File: src/rtl/ex_sequencer_if.sv
// Decode/EX handshake and control bundle for ex_sequencer.
// master = decode side plus the EX zero flag, slave = the sequencer.
interface ex_sequencer_if;
   logic       id_valid;
   logic [1:0] id_aluop;
   logic [5:0] id_funct;
   logic       id_branch;
   logic       id_alusrc;
   logic       zero;
   logic       ex_ready;
   logic [3:0] alu_control;
   logic       alu_src;
   logic       alu_en;
   logic       result_valid;
   logic       branch_taken;
   logic       flush;
   logic       illegal;

   modport master (
      output id_valid, id_aluop, id_funct,
      output id_branch, id_alusrc, zero,
      input  ex_ready, alu_control, alu_src,
      input  alu_en, result_valid,
      input  branch_taken, flush, illegal
   );

   modport slave (
      input  id_valid, id_aluop, id_funct,
      input  id_branch, id_alusrc, zero,
      output ex_ready, alu_control, alu_src,
      output alu_en, result_valid,
      output branch_taken, flush, illegal
   );
endinterface

File: src/rtl/ex_sequencer.sv
// Execute-stage control sequencer: ALU control, multi-cycle MUL, BEQ resolve.
// Define EX_SEQ_FAST_MUL_EN to treat MUL as single-cycle (no MUL state/counter).
module ex_sequencer #(
   parameter int MUL_CYCLES = 4
) (
   input logic           clk,
   input logic           reset,
   ex_sequencer_if.slave bus
);

   typedef enum logic [1:0] {
      IDLE = 2'd0,
      EXEC = 2'd1,
      MUL  = 2'd2,
      BR   = 2'd3
   } state_e;

   localparam logic [3:0] ALU_ADD = 4'b0000;
   localparam logic [3:0] ALU_SUB = 4'b0001;
   localparam logic [3:0] ALU_MUL = 4'b0010;

   localparam logic [5:0] FN_ADD = 6'b000000;
   localparam logic [5:0] FN_SUB = 6'b000001;
   localparam logic [5:0] FN_MUL = 6'b000010;

`ifdef EX_SEQ_FAST_MUL_EN
   localparam bit MUL_1C = 1'b1;
`else
   localparam bit MUL_1C = (MUL_CYCLES == 1);
`endif

   state_e     state_q, state_d;
   logic [3:0] ctrl_q, ctrl_d;
   logic       src_q, src_d;
   logic       en_q, en_d;
   logic       rv_q, rv_d;
   logic       taken_q, taken_d;
   logic       il_q, il_d;

   logic       ready;
   logic       accept;
   logic       mul_busy;
   logic       mul_last;
   logic       mul_done;

   state_e     dec_state;
   logic [3:0] dec_ctrl;
   logic       dec_en;
   logic       dec_rv;
   logic       dec_il;

`ifdef EX_SEQ_FAST_MUL_EN
   assign mul_busy = 1'b0;
   assign mul_last = 1'b0;
   assign mul_done = 1'b0;
`else
   localparam logic [3:0] CNT_INIT = 4'(MUL_CYCLES - 1);

   logic [3:0] cnt_q, cnt_d;

   assign mul_busy = (state_q == MUL) && (cnt_q != 4'd0);
   assign mul_last = (state_q == MUL) && (cnt_q == 4'd1);
   assign mul_done = (state_q == MUL) && (cnt_q == 4'd0);

   always_comb begin
      cnt_d = cnt_q;
      if (mul_busy) begin
         cnt_d = cnt_q - 4'd1;
      end else if (accept && dec_state == MUL) begin
         cnt_d = CNT_INIT;
      end
   end

   always_ff @(posedge clk or posedge reset) begin
      if (reset) begin
         cnt_q <= 4'd0;
      end else begin
         cnt_q <= cnt_d;
      end
   end
`endif

   assign ready = (state_q == IDLE) || (state_q == EXEC) || mul_done;
   // A taken branch squashes whatever decode offers in the flush cycle.
   assign accept = bus.id_valid && ready && !taken_q;

   always_comb begin
      dec_state = EXEC;
      dec_ctrl  = ALU_ADD;
      dec_en    = 1'b1;
      dec_rv    = 1'b1;
      dec_il    = 1'b0;
      if (bus.id_aluop == 2'b01 || bus.id_branch) begin
         dec_state = BR;
         dec_ctrl  = ALU_SUB;
         dec_rv    = 1'b0;
      end else if (bus.id_aluop == 2'b00) begin
         dec_ctrl = ALU_ADD;
      end else if (bus.id_aluop == 2'b10 && bus.id_funct == FN_ADD) begin
         dec_ctrl = ALU_ADD;
      end else if (bus.id_aluop == 2'b10 && bus.id_funct == FN_SUB) begin
         dec_ctrl = ALU_SUB;
      end else if (bus.id_aluop == 2'b10 && bus.id_funct == FN_MUL) begin
         dec_ctrl = ALU_MUL;
         if (!MUL_1C) begin
            dec_state = MUL;
            dec_rv    = 1'b0;
         end
      end else begin
         dec_en = 1'b0;
         dec_rv = 1'b0;
         dec_il = 1'b1;
      end
   end

   always_comb begin
      state_d = IDLE;
      unique case (state_q)
         BR:      state_d = IDLE;
         MUL:     state_d = mul_busy ? MUL : (accept ? dec_state : IDLE);
         default: state_d = accept ? dec_state : IDLE;
      endcase
   end

   always_comb begin
      ctrl_d  = ALU_ADD;
      src_d   = 1'b0;
      en_d    = 1'b0;
      rv_d    = 1'b0;
      taken_d = 1'b0;
      il_d    = 1'b0;
      if (state_q == BR) begin
         taken_d = bus.zero;
      end else if (mul_busy) begin
         ctrl_d = ALU_MUL;
         src_d  = src_q;
         en_d   = 1'b1;
         rv_d   = mul_last;
      end else if (accept) begin
         ctrl_d = dec_ctrl;
         src_d  = bus.id_alusrc;
         en_d   = dec_en;
         rv_d   = dec_rv;
         il_d   = dec_il;
      end
   end

   always_ff @(posedge clk or posedge reset) begin
      if (reset) begin
         state_q <= IDLE;
         ctrl_q  <= ALU_ADD;
         src_q   <= 1'b0;
         en_q    <= 1'b0;
         rv_q    <= 1'b0;
         taken_q <= 1'b0;
         il_q    <= 1'b0;
      end else begin
         state_q <= state_d;
         ctrl_q  <= ctrl_d;
         src_q   <= src_d;
         en_q    <= en_d;
         rv_q    <= rv_d;
         taken_q <= taken_d;
         il_q    <= il_d;
      end
   end

   assign bus.ex_ready     = ready;
   assign bus.alu_control  = ctrl_q;
   assign bus.alu_src      = src_q;
   assign bus.alu_en       = en_q;
   assign bus.result_valid = rv_q;
   assign bus.branch_taken = taken_q;
   assign bus.flush        = taken_q;
   assign bus.illegal      = il_q;

endmodule
File: src/flat_wrapper.sv
// flat-port wrapper written by rule: the top's interface ports become plain ports
module ex_sequencer_flat 
#(
   parameter int MUL_CYCLES = 4
)
  (clk, reset, bus_id_valid, bus_id_aluop, bus_id_funct, bus_id_branch, bus_id_alusrc, bus_zero, bus_ex_ready, bus_alu_control, bus_alu_src, bus_alu_en, bus_result_valid, bus_branch_taken, bus_flush, bus_illegal);
  ex_sequencer_if bus_i ();
  input logic clk;
  input logic reset;
  input wire logic [$bits(bus_i.id_valid)-1:0] bus_id_valid;
  input wire logic [$bits(bus_i.id_aluop)-1:0] bus_id_aluop;
  input wire logic [$bits(bus_i.id_funct)-1:0] bus_id_funct;
  input wire logic [$bits(bus_i.id_branch)-1:0] bus_id_branch;
  input wire logic [$bits(bus_i.id_alusrc)-1:0] bus_id_alusrc;
  input wire logic [$bits(bus_i.zero)-1:0] bus_zero;
  output wire logic [$bits(bus_i.ex_ready)-1:0] bus_ex_ready;
  output wire logic [$bits(bus_i.alu_control)-1:0] bus_alu_control;
  output wire logic [$bits(bus_i.alu_src)-1:0] bus_alu_src;
  output wire logic [$bits(bus_i.alu_en)-1:0] bus_alu_en;
  output wire logic [$bits(bus_i.result_valid)-1:0] bus_result_valid;
  output wire logic [$bits(bus_i.branch_taken)-1:0] bus_branch_taken;
  output wire logic [$bits(bus_i.flush)-1:0] bus_flush;
  output wire logic [$bits(bus_i.illegal)-1:0] bus_illegal;
  assign bus_i.id_valid = bus_id_valid;
  assign bus_i.id_aluop = bus_id_aluop;
  assign bus_i.id_funct = bus_id_funct;
  assign bus_i.id_branch = bus_id_branch;
  assign bus_i.id_alusrc = bus_id_alusrc;
  assign bus_i.zero = bus_zero;
  assign bus_ex_ready = bus_i.ex_ready;
  assign bus_alu_control = bus_i.alu_control;
  assign bus_alu_src = bus_i.alu_src;
  assign bus_alu_en = bus_i.alu_en;
  assign bus_result_valid = bus_i.result_valid;
  assign bus_branch_taken = bus_i.branch_taken;
  assign bus_flush = bus_i.flush;
  assign bus_illegal = bus_i.illegal;
  ex_sequencer #(.MUL_CYCLES(MUL_CYCLES)) u_core (.clk(clk), .reset(reset), .bus(bus_i));
endmodule
File: config.mk
export PLATFORM = ihp-sg13g2
export DESIGN_NAME = ex_sequencer_flat
export DESIGN_NICKNAME = d
export VERILOG_FILES = /design/src/rtl/ex_sequencer_if.sv /design/src/rtl/ex_sequencer.sv /design/src/flat_wrapper.sv
export SDC_FILE = /design/constraint.sdc
export NUM_CORES = 1
export LEC_CHECK = 0
export BUFFER_PORTS_ARGS = -buffer_cell sg13g2_buf_2
export CAP_MARGIN = 20
export CORE_AREA = 18 18 81 84
export CTS_CLUSTER_SIZE = 4
export DETAILED_ROUTE_END_ITERATION = 6
export DIE_AREA = 0 0 99 102
export SKIP_LAST_GASP = 1
export SLEW_MARGIN = 0
export SYNTH_ARGS = -nofsm -noshare
export SYNTH_HDL_FRONTEND = slang
export SYNTH_SLANG_ARGS = --single-unit
File: constraint.sdc
create_clock -name clk -period 1 [get_ports clk]
set_input_delay 0 -clock clk [delete_from_list [all_inputs] [get_ports clk]]
set_output_delay 0 -clock clk [all_outputs]
set_load 0.05 [all_outputs]
==> flow_metrics.tcl, run 1 <==
set metrics [dict create \
    internal_power_w 0.00119 \
    final_layout_size_suffix_gt1_frac 0.292 \
    antenna_cells 0 \
    grt_pass1_vias 575 \
    ctsRootBufferMaster "buf_2" \
    grt_max_degree 8 \
    fmax_mhz 999 \
    holdPathStages 3 \
    grt_use_total 0.0333 \
    die_h_um 102 \
    syn_to_final_growth_pct 29.3 \
    antenna_found_initial 0 \
    worstSetupPathType "register to register" \
    tritoncts "done" \
    slew_viol_final 0 \
    avgViaCountPerCell 5.23 \
    clkLatencyLatePin_ns 0.17 \
    synth_area_leaders "dfrbpq_1 55%, o21ai_1 7.0%, nand2_1 5.0%, nor2_1 4.4%, a21oi_1 3.1%" \
    die-area_um2 10100 \
    wl_per_cell_um 21.1 \
    finalPower_w 0.00173 \
    yosysWarnings 1 \
    fp.dieW_um 99 \
    grt_overflow 0 \
    cts_inserted_buffers 3 \
    drtAntennaViolNets 0 \
    holdWs_ns 0.0239 \
    rsz0062_at_grt "yes" \
    drc 0 \
    hold_path_class "input pin to register" \
    drv_fanout 0 \
    yosysTopAreaCell "dfrbpq_1" \
    vias 554 \
    nWellTaps 0 \
    core_area_um2 4010 \
    ir_drop_mv 5.12 \
    failed_checks "negative setup slack" \
    std_cell_rows 17 \
    synth.most_common_cell "dfrbpq_1" \
    grt_first_pass_wirelength_mm 3.64 \
    totalWireLength_mm 2.24 \
    min_period_ns 1.00 \
    regArea_um2 639 \
    synth_top_area_frac 0.549 \
    startpoint_type "register" \
    syn_area_um2 1160 \
    worst_pin_slew_ns 0.177 \
    reg2reg_from "u_core.cnt_q[3]" \
    io_pins 25 \
    layout_setup_ws_ns -0.00126 \
    hold_start "bus_id_funct[0]" \
    fin_crit_sh 1.00 \
    clock_sinks 13 \
    place.gp.congestion 0.529 \
    synthTopCellsByCount "13 x dfrbpq_1, 9 x o21ai_1, 8 x nand2_1" \
    n_fill_cell 270 \
    multiInputGateArea_um2 466 \
    crit_arrival_ns 1.06 \
    fin_nets 121 \
    hold_viol_final 0 \
    crit_required_ns 1.06 \
    clkPwrFrac 0.096 \
    ys_seq_area_frac 0.549 \
    rr_worst_depth 5 \
    p_switching_w 0.000540 \
    cts.htree.levels 1 \
    status "finished, violations left" \
    postSynthAreaPerCell_um2 16.3 \
    start_util 0.289 \
    maxCapViolCount 0 \
    pwr-share-comb 0.355 \
    dr.first_iter.drc_count 46 \
    portBuffers 22 \
    swShare 0.312 \
    p_per_area_nw_per_um2 1160 \
    sequentialPowerShare 0.549 \
    drtPass1Iterations 4 \
    relSlewSlack 0.930 \
    leakagePower_nw 162 \
    synthDistinctLibCells 21 \
    setup_viol 1 \
    final_util 0.374 \
    synthCells 71 \
    synthFlopType "dfrbpq_1" \
    hold_end "u_core.bus.alu_control[0]" \
    place_hpwl_mm 1.83 \
    end_kind "register" \
    clk_pin_slew_ns 0.07 \
    synth-seq-cells 13 \
    crit_fanout 7 \
    cts.path.max_buffers 2 \
    rr_endpoint "u_core.state_q[0]" \
    skew_ns 0.00389 \
    regToRegSetupSlack_ns -0.001 \
]
## timing repair
action,4_1_cts,5_1_grt
hold buffers,2,0
endpoints found under the hold margin,2,0
pin swaps,1,3
resized for setup,2,1
setup buffers,0,1
setup endpoints to repair,1,11
## worst max-delay path by stage
stage | slack (ns) | cells after the start | start | to
global route | -0.09 | 4 | u_core.cnt_q[3] | u_core.cnt_q[0]
detailed placement | 0.04 | 4 | u_core.cnt_q[0] | u_core.cnt_q[0]
global placement | 0.06 | 4 | u_core.cnt_q[3] | u_core.cnt_q[1]
CTS | 0.01 | 4 | u_core.cnt_q[0] | u_core.cnt_q[0]
finish | -0.001 | 5 | u_core.cnt_q[3] | u_core.state_q[0]
floorplan | -0.34 | 4 | u_core.cnt_q[0] | u_core.cnt_q[1]
## cell families after synthesis
| logic type | Yosys count | share of synthesized area |
|---|---|---|
| flip-flops | 13 | 0.549 |
| AND/OR/NAND/NOR | 34 | 0.286 |
| AO/OA/AOI/OAI | 14 | 0.111 |
| buffers and inverters | 9 | 0.0469 |
| other | 1 | 0.00626 |
## through the flow
stage	instance area (um^2)	instances	setup TNS, ns	worst slack [ns]
2_1_floorplan	1170	72	-3.11	-0.336
5_1_grt	1500	106	-0.671	-0.0942
3_5_place_dp	1410	99	0	0.0389
4_1_cts	1490	105	0	0.0126
6_report	1500	106	-0.00126	-0.00126
3_3_place_gp	1410	99	0	0.0643
## registers in the layout, indices dropped and copies added, names as in the netlist
register	count
u_core.bus.illegal	1
u_core.bus.alu_src	1
u_core.cnt_q	4
u_core.bus.alu_control	2
u_core.bus.branch_taken	1
u_core.bus.result_valid	1
u_core.bus.alu_en	1
u_core.state_q	2
## worst max-delay path, stage by stage (launching register included)
cell and delay (ns):
dfrbpq_1 0.19, or4_1 0.23, o21ai_1 0.17, nand2_2 0.15, buf_1 0.10, nor2_1 0.04
## cell usage in the layout, fill, tap and decap left out, drive strengths merged
| cell type | count |
|---|---|
| a21oi | 4 |
| a22oi | 1 |
| and2 | 1 |
| and3 | 2 |
| buf | 34 |
| dfrbpq | 13 |
| dlygate4sd3 | 2 |
| inv | 7 |
| nand2 | 9 |
| nand2b | 1 |
| nand3 | 1 |
| nand3b | 2 |
| nand4 | 2 |
| nor2 | 7 |
| nor2b | 4 |
| nor3 | 1 |
| nor4 | 1 |
| o21ai | 9 |
| or4 | 3 |
| tielo | 2 |
## layer usage
layer   GRT usage  vias up  routed length, um
Metal5          0        -                  0
Metal4          0        0                 19
Metal3     0.0491        6                961
Metal2     0.0879      230               1260
Metal1          -      318                  -
## cell type report
type / instances / share of cell area
sequential: 13 / 0.426
multi-input combinational: 48 / 0.311
timing repair buffer: 33 / 0.209
inverter: 6 / 0.0218
clock buffer: 3 / 0.0182
tie: 2 / 0.00969
clock inverter: 1 / 0.00363
## power groups by stage
stage / logic, W / registers [W] / clock network, W
6_report: 0.000614 / 0.000952 / 0.000166
5_1_grt: 0.000668 / 0.000958 / 0.000187
4_1_cts: 0.000610 / 0.000952 / 0.000169
3_5_place_dp: 0.000568 / 0.000966 / 0
3_3_place_gp: 0.000562 / 0.000964 / 0
2_1_floorplan: 0.000236 / 0.00110 / 0
Note: power is estimated with default switching activity, not from simulation.
==> run 2, diff against run 1 <==
Settings changed: ABC_AREA set to 1, CTS_CLUSTER_SIZE 4 to 8.
==> run 2 against run 1 <==
  * The flow now finishes without violations
  * Count of clock-buffer cells in the layout did not move
  * Global-route usage barely moved
  * First-iteration DRC count rose by 30%
  * Synthesized cell count rose by 23%
  * Flip-flop and latch count did not move
  * Largest power group unchanged
  * Highest routed layer unchanged
==> flow_metrics.tcl, run 2 <==
set metrics [dict create \
    cts_inserted_buffers 3 \
    avgViaCountPerCell 5.13 \
    place.gp.congestion 0.548 \
    relSlewSlack 0.930 \
    clk_pin_slew_ns 0.08 \
    crit_fanout 4 \
    startpoint_type "register" \
    dp_slack_ns 0.0399 \
    yosysWarnings 1 \
    syn_area_um2 1220 \
    synthCells 87 \
    cts.path.max_buffers 2 \
    postSynthAreaPerCell_um2 14.0 \
    worstSetupPathType "register to register" \
    grt_max_degree 9 \
    synthFlopType "dfrbpq_1" \
    fin_nets 142 \
    std_cell_rows 17 \
    layout_setup_ws_ns 0.0726 \
    synthTopCellsByCount "17 x nand2_1, 13 x dfrbpq_1, 13 x inv_1" \
    largest_reg_flops 4 \
    portBuffers 22 \
    crit_required_ns 1.06 \
    yosysTopAreaCell "dfrbpq_1" \
    final_layout_size_suffix_gt1_frac 0.291 \
    drv_fanout 0 \
    synth.most_common_cell "nand2_1" \
    die-area_um2 10100 \
    synth-seq-cells 13 \
    n_fill_cell 269 \
    crit_arrival_ns 0.99 \
    crit_slowest_cell "dfrbpq_2" \
    drtAntennaViolNets 0 \
    path_delay_family "simple AND/OR/NAND/NOR gates" \
    clkPwrFrac 0.087 \
    slew_viol_final 0 \
    leakagePower_nw 156 \
    status "finished, final reports clean" \
    maxCapViolCount 0 \
    synth_top_area_frac 0.522 \
    internal_power_w 0.00129 \
    antenna_found_initial 0 \
    ir_drop_mv 10.5 \
    pwr-share-comb 0.378 \
    layout_common_cells "26 x buf_2, 17 x nand2_1, 13 x inv_1, 13 x buf_1, 10 x nand3_1" \
    hold_viol_final 0 \
    end_kind "register" \
    crit_buf_inv 1 \
    grt_use_total 0.0337 \
    grt_pass1_vias 638 \
    die_h_um 102 \
    multiInputGateArea_um2 492 \
    min_period_ns 0.927 \
    antenna_cells 0 \
    p_per_area_nw_per_um2 1210 \
    fmax_mhz 1080 \
    skew_ns 0.00856 \
    hold_path_class "input pin to register" \
    grt_first_pass_wirelength_mm 3.76 \
    io_pins 25 \
    critPathMaxStageDelay_ns 0.22 \
    syn_to_final_growth_pct 30.4 \
    start_util 0.304 \
    drtPass1Iterations 4 \
    vias 652 \
    wl_per_cell_um 19.5 \
    core_area_um2 4010 \
    tritoncts "done" \
    clkLatencyLatePin_ns 0.17 \
    dr.first_iter.drc_count 60 \
    swShare 0.330 \
    nWellTaps 0 \
    drc 0 \
    cts.htree.levels 1 \
    place_hpwl_mm 1.86 \
    final_util 0.396 \
    setup_viol 0 \
    totalWireLength_mm 2.48 \
    fin_crit_sh 0.927 \
    synthDistinctLibCells 16 \
    sequentialPowerShare 0.535 \
    holdWs_ns 0.00554 \
    fp.dieW_um 99 \
    grt_overflow 0 \
    clock_sinks 13 \
    worst_pin_slew_ns 0.176 \
    mostFrequentLayoutCell "buf_2" \
    regArea_um2 644 \
    synth_area_leaders "dfrbpq_1 52%, nand2_1 10%, nand3_1 7.4%, inv_1 5.8%, nor2b_1 4.5%" \
    ctsRootBufferMaster "buf_2" \
    crit_path_cell_trace "nor2_2 -> nand3_1 -> nand2_1 -> nand3_1 -> buf_4 -> nor2_2 -> nor3_1 -> nor2b_1" \
    top_register "u_core.cnt_q" \
    ys_seq_area_frac 0.522 \
    p_switching_w 0.000636 \
]
run 2: worst min-delay path, delay by kind of cell:
family | cells | cell delay (ns)
AO/OA/AOI/OAI | 1 | 0.06
buffers and inverters | 2 | 0.09
run 2: path summary, 6_finish.rpt:
check	start	endpoint	slack [ns]	depth (start not counted)
max reg2reg	u_core.cnt_q[0]	u_core.cnt_q[0]	0.07	8
min	bus_id_alusrc	u_core.bus.alu_src	0.006	3
min in group asynchronous	reset	u_core.cnt_q[3]	0.13	2
min reg2reg	u_core.bus.alu_src	u_core.bus.alu_src	0.32	2
max in group asynchronous	reset	u_core.bus.alu_control[0]	0.66	3
max	u_core.cnt_q[0]	u_core.cnt_q[0]	0.07	8
run 2: cell type report:
cell class	count	share of cell area
clock buffers	3	0.0171
tie cells	2	0.00913
inverters	13	0.0457
flip-flops and latches	13	0.405
multi-input cells	57	0.309
clock inverters	1	0.00342
repair buffers	38	0.210
run 2: cells by family after synthesis:
group / Yosys count / synth area share
buf+inv: 16 / 0.0759
simple gates: 50 / 0.344
flops: 13 / 0.522
other cells: 1 / 0.00595
compound gates: 7 / 0.0521
run 2: metal layers:
metal	up-vias	GRT usage	routed length [um]
Metal1	359	-	-
Metal2	285	0.0874	1430
Metal3	8	0.0509	1010
Metal4	0	0	35
Metal5	-	0	0
run 2: timing repair:
action | in CTS | in global routing
setup endpoints to repair | 1 | 9
gates resized for setup | 0 | 7
endpoints found under the hold margin | 1 | 0
setup buffers | 1 | 11
pin swaps | 0 | 1
hold buffers | 1 | 0
run 2: through the flow:
| step | std cells | setup TNS (ns) | instance area [um^2] | total power [W] |
|---|---|---|---|---|
| after floorplan | 88 | 0 | 1230 | 0.00145 |
| after global placement | 110 | 0 | 1430 | 0.00163 |
| after detailed placement | 110 | 0 | 1430 | 0.00164 |
| after CTS | 116 | 0 | 1490 | 0.00182 |
| after global routing | 127 | -0.0388 | 1590 | 0.00204 |
| final | 127 | 0 | 1590 | 0.00193 |
run 2: power by group through the flow:
| stage | logic, W | clock network, W | registers [W] |
|---|---|---|---|
| after floorplan | 0.000296 | 0 | 0.00116 |
| after global placement | 0.000601 | 0 | 0.00103 |
| after detailed placement | 0.000603 | 0 | 0.00103 |
| after CTS | 0.000625 | 0.000172 | 0.00102 |
| after global routing | 0.000803 | 0.000194 | 0.00104 |
| final | 0.000727 | 0.000168 | 0.00103 |
==> run 3, diff against run 2 <==
Settings changed: CTS_BUF_LIST set to sg13g2_buf_4.
==> run 3 against run 2 <==
  * Final cell count is 7.1% lower
  * Non-clock buffer count fell by 9
  * Hold slack gained 0.0083 ns
  * Routed wire length down 6.4%
  * Register-to-register slack better by 0.02 ns
  * Power shrank 1.4%
  * Clock skew fell by 0.0051 ns
  * Core utilization down 1.4 points
  * Die area stayed put
  * Via count decreased by 5.5%
  * Critical path depth down 2
==> flow_metrics.tcl, run 3 (synthesis gave the netlist of run 2 again) <==
set metrics [dict create \
    drt-metal2-wl_mm 1.28 \
    p_per_area_nw_per_um2 1240 \
    drv_fanout 0 \
    dr.first_iter.drc_count 63 \
    crit_buf_inv 1 \
    setup_viol 0 \
    startpoint_type "register" \
    antenna_found_initial 0 \
    worstSetupPathType "register to register" \
    drtAntennaViolNets 0 \
    status "finished, final reports clean" \
    cts_inserted_buffers 3 \
    start_util 0.304 \
    syn_to_final_growth_pct 25.7 \
    place.gp.congestion 0.548 \
    relSlewSlack 0.933 \
    dp_slack_ns 0.0399 \
    vias 616 \
    min_period_ns 0.912 \
    path_delay_family "simple AND/OR/NAND/NOR gates" \
    antenna_cells 0 \
    mostFrequentLayoutCell "buf_2" \
    layout_common_cells "24 x buf_2, 17 x nand2_1, 13 x inv_1" \
    ir_drop_mv 9.09 \
    crit_fanout 4 \
    grt_first_pass_wirelength_mm 3.79 \
    grt_pass1_vias 639 \
    fp.dieW_um 99 \
    grt_use_total 0.0341 \
    portBuffers 22 \
    route.metal3.wl_um 986 \
    fin_nets 133 \
    top_register "u_core.cnt_q" \
    hold_path_class "input pin to register" \
    io_pins 25 \
    die-area_um2 10100 \
    nWellTaps 0 \
    die_h_um 102 \
    ctsRootBufferMaster "buf_4" \
    wl_per_cell_um 19.7 \
    std_cell_rows 17 \
    clock_sinks 13 \
    drtPass1Iterations 4 \
    layout_setup_ws_ns 0.0881 \
    drc 0 \
    slew_viol_final 0 \
    cts.path.max_buffers 2 \
    worst_pin_slew_ns 0.169 \
    wl_metal4_um 52 \
    largest_reg_flops 4 \
    maxCapViolCount 0 \
    avgViaCountPerCell 5.22 \
    grt_max_degree 9 \
    crit_path_cell_trace "nor2_2 -> nand3_1 -> nand2_1 -> nand3_1 -> buf_2 -> o21ai_1" \
    skew_ns 0.00345 \
    crit_required_ns 1.05 \
    clk_pin_slew_ns 0.05 \
    critPathMaxStageDelay_ns 0.20 \
    totalWireLength_mm 2.32 \
    cts.htree.levels 1 \
    grt_overflow 0 \
    crit_arrival_ns 0.96 \
    final_layout_size_suffix_gt1_frac 0.305 \
    end_kind "register" \
    place_hpwl_mm 1.86 \
    leakagePower_nw 160 \
    crit_slowest_cell "dfrbpq_2" \
    final_util 0.382 \
    clkLatencyLatePin_ns 0.17 \
    core_area_um2 4010 \
    fmax_mhz 1100 \
    cp_common_cell "nand3_1" \
    hold_viol_final 0 \
    tritoncts "done" \
    fin_crit_sh 0.912 \
]
[run 3: cell count changes in the layout (fill, tap and decap cells not counted)]
cell      change
buf_4         +2
dfrbpq_1      +1
buf_2         -2
dfrbpq_2      -1
buf_1         -9
[run 3: power by group]
group,internal [W],switching (W),total [W]
Combinational,0.000221,0.000420,0.000642
Sequential,0.000959,0.0000812,0.00104
Clock,0.000114,0.000104,0.000218
[run 3: worst paths after layout]
kind	slack (ns)	start	cells after the start	end
hold / removal	0.01	bus_id_alusrc	3	u_core.bus.alu_src
setup reg to reg	0.09	u_core.cnt_q[0]	6	u_core.bus.alu_src
hold reg to reg	0.31	u_core.bus.alu_src	2	u_core.bus.alu_src
min in group asynchronous	0.14	reset	2	u_core.cnt_q[2]
max in group asynchronous	0.66	reset	3	u_core.bus.alu_control[0]
setup / recovery	0.09	u_core.cnt_q[0]	6	u_core.bus.alu_src
[run 3: tightest hold or removal path: cells and delay by family]
kind	cells	cell delay [ns]
AOI/OAI and AO/OA	1	0.06
buffers and inverters	2	0.09
[run 3: stage by stage]
| stage | hold slack [ns] | total power, W | TNS [ns] | area, um^2 | instances |
|---|---|---|---|---|---|
| after floorplan | 0.0895 | 0.00145 | 0 | 1230 | 88 |
| after global placement | 0.153 | 0.00163 | 0 | 1430 | 110 |
| after detailed placement | 0.154 | 0.00164 | 0 | 1430 | 110 |
| after CTS | 0.0225 | 0.00186 | 0 | 1490 | 115 |
| after global routing | 0.0239 | 0.00202 | -0.0499 | 1530 | 118 |
| final | 0.0139 | 0.00190 | 0 | 1530 | 118 |
[run 3: per-layer routing]
metal / share of wire / vias to the layer above / track usage
Metal1: - / 342 / -
Metal4: 0.022 / 0 / 0
Metal5: 0 / - / 0
Metal2: 0.55 / 263 / 0.0874
Metal3: 0.42 / 11 / 0.0524
[run 3: area by class of cell]
type | instances | area [um^2]
clock inverters | 1 | 5.44
tie cells | 2 | 14.5
flip-flops and latches | 13 | 642
clock buffers | 3 | 43.5
multi-input cells | 57 | 492
repair buffers | 29 | 263
fillers | 269 | 2480
inverters | 13 | 72.6
[run 3: what timing repair did]
action | CTS | global route
hold endpoints to repair | 1 | 0
gates resized for setup | 0 | 6
setup buffers | 0 | 3
setup endpoints to repair | 0 | 11
hold buffers | 1 | 0
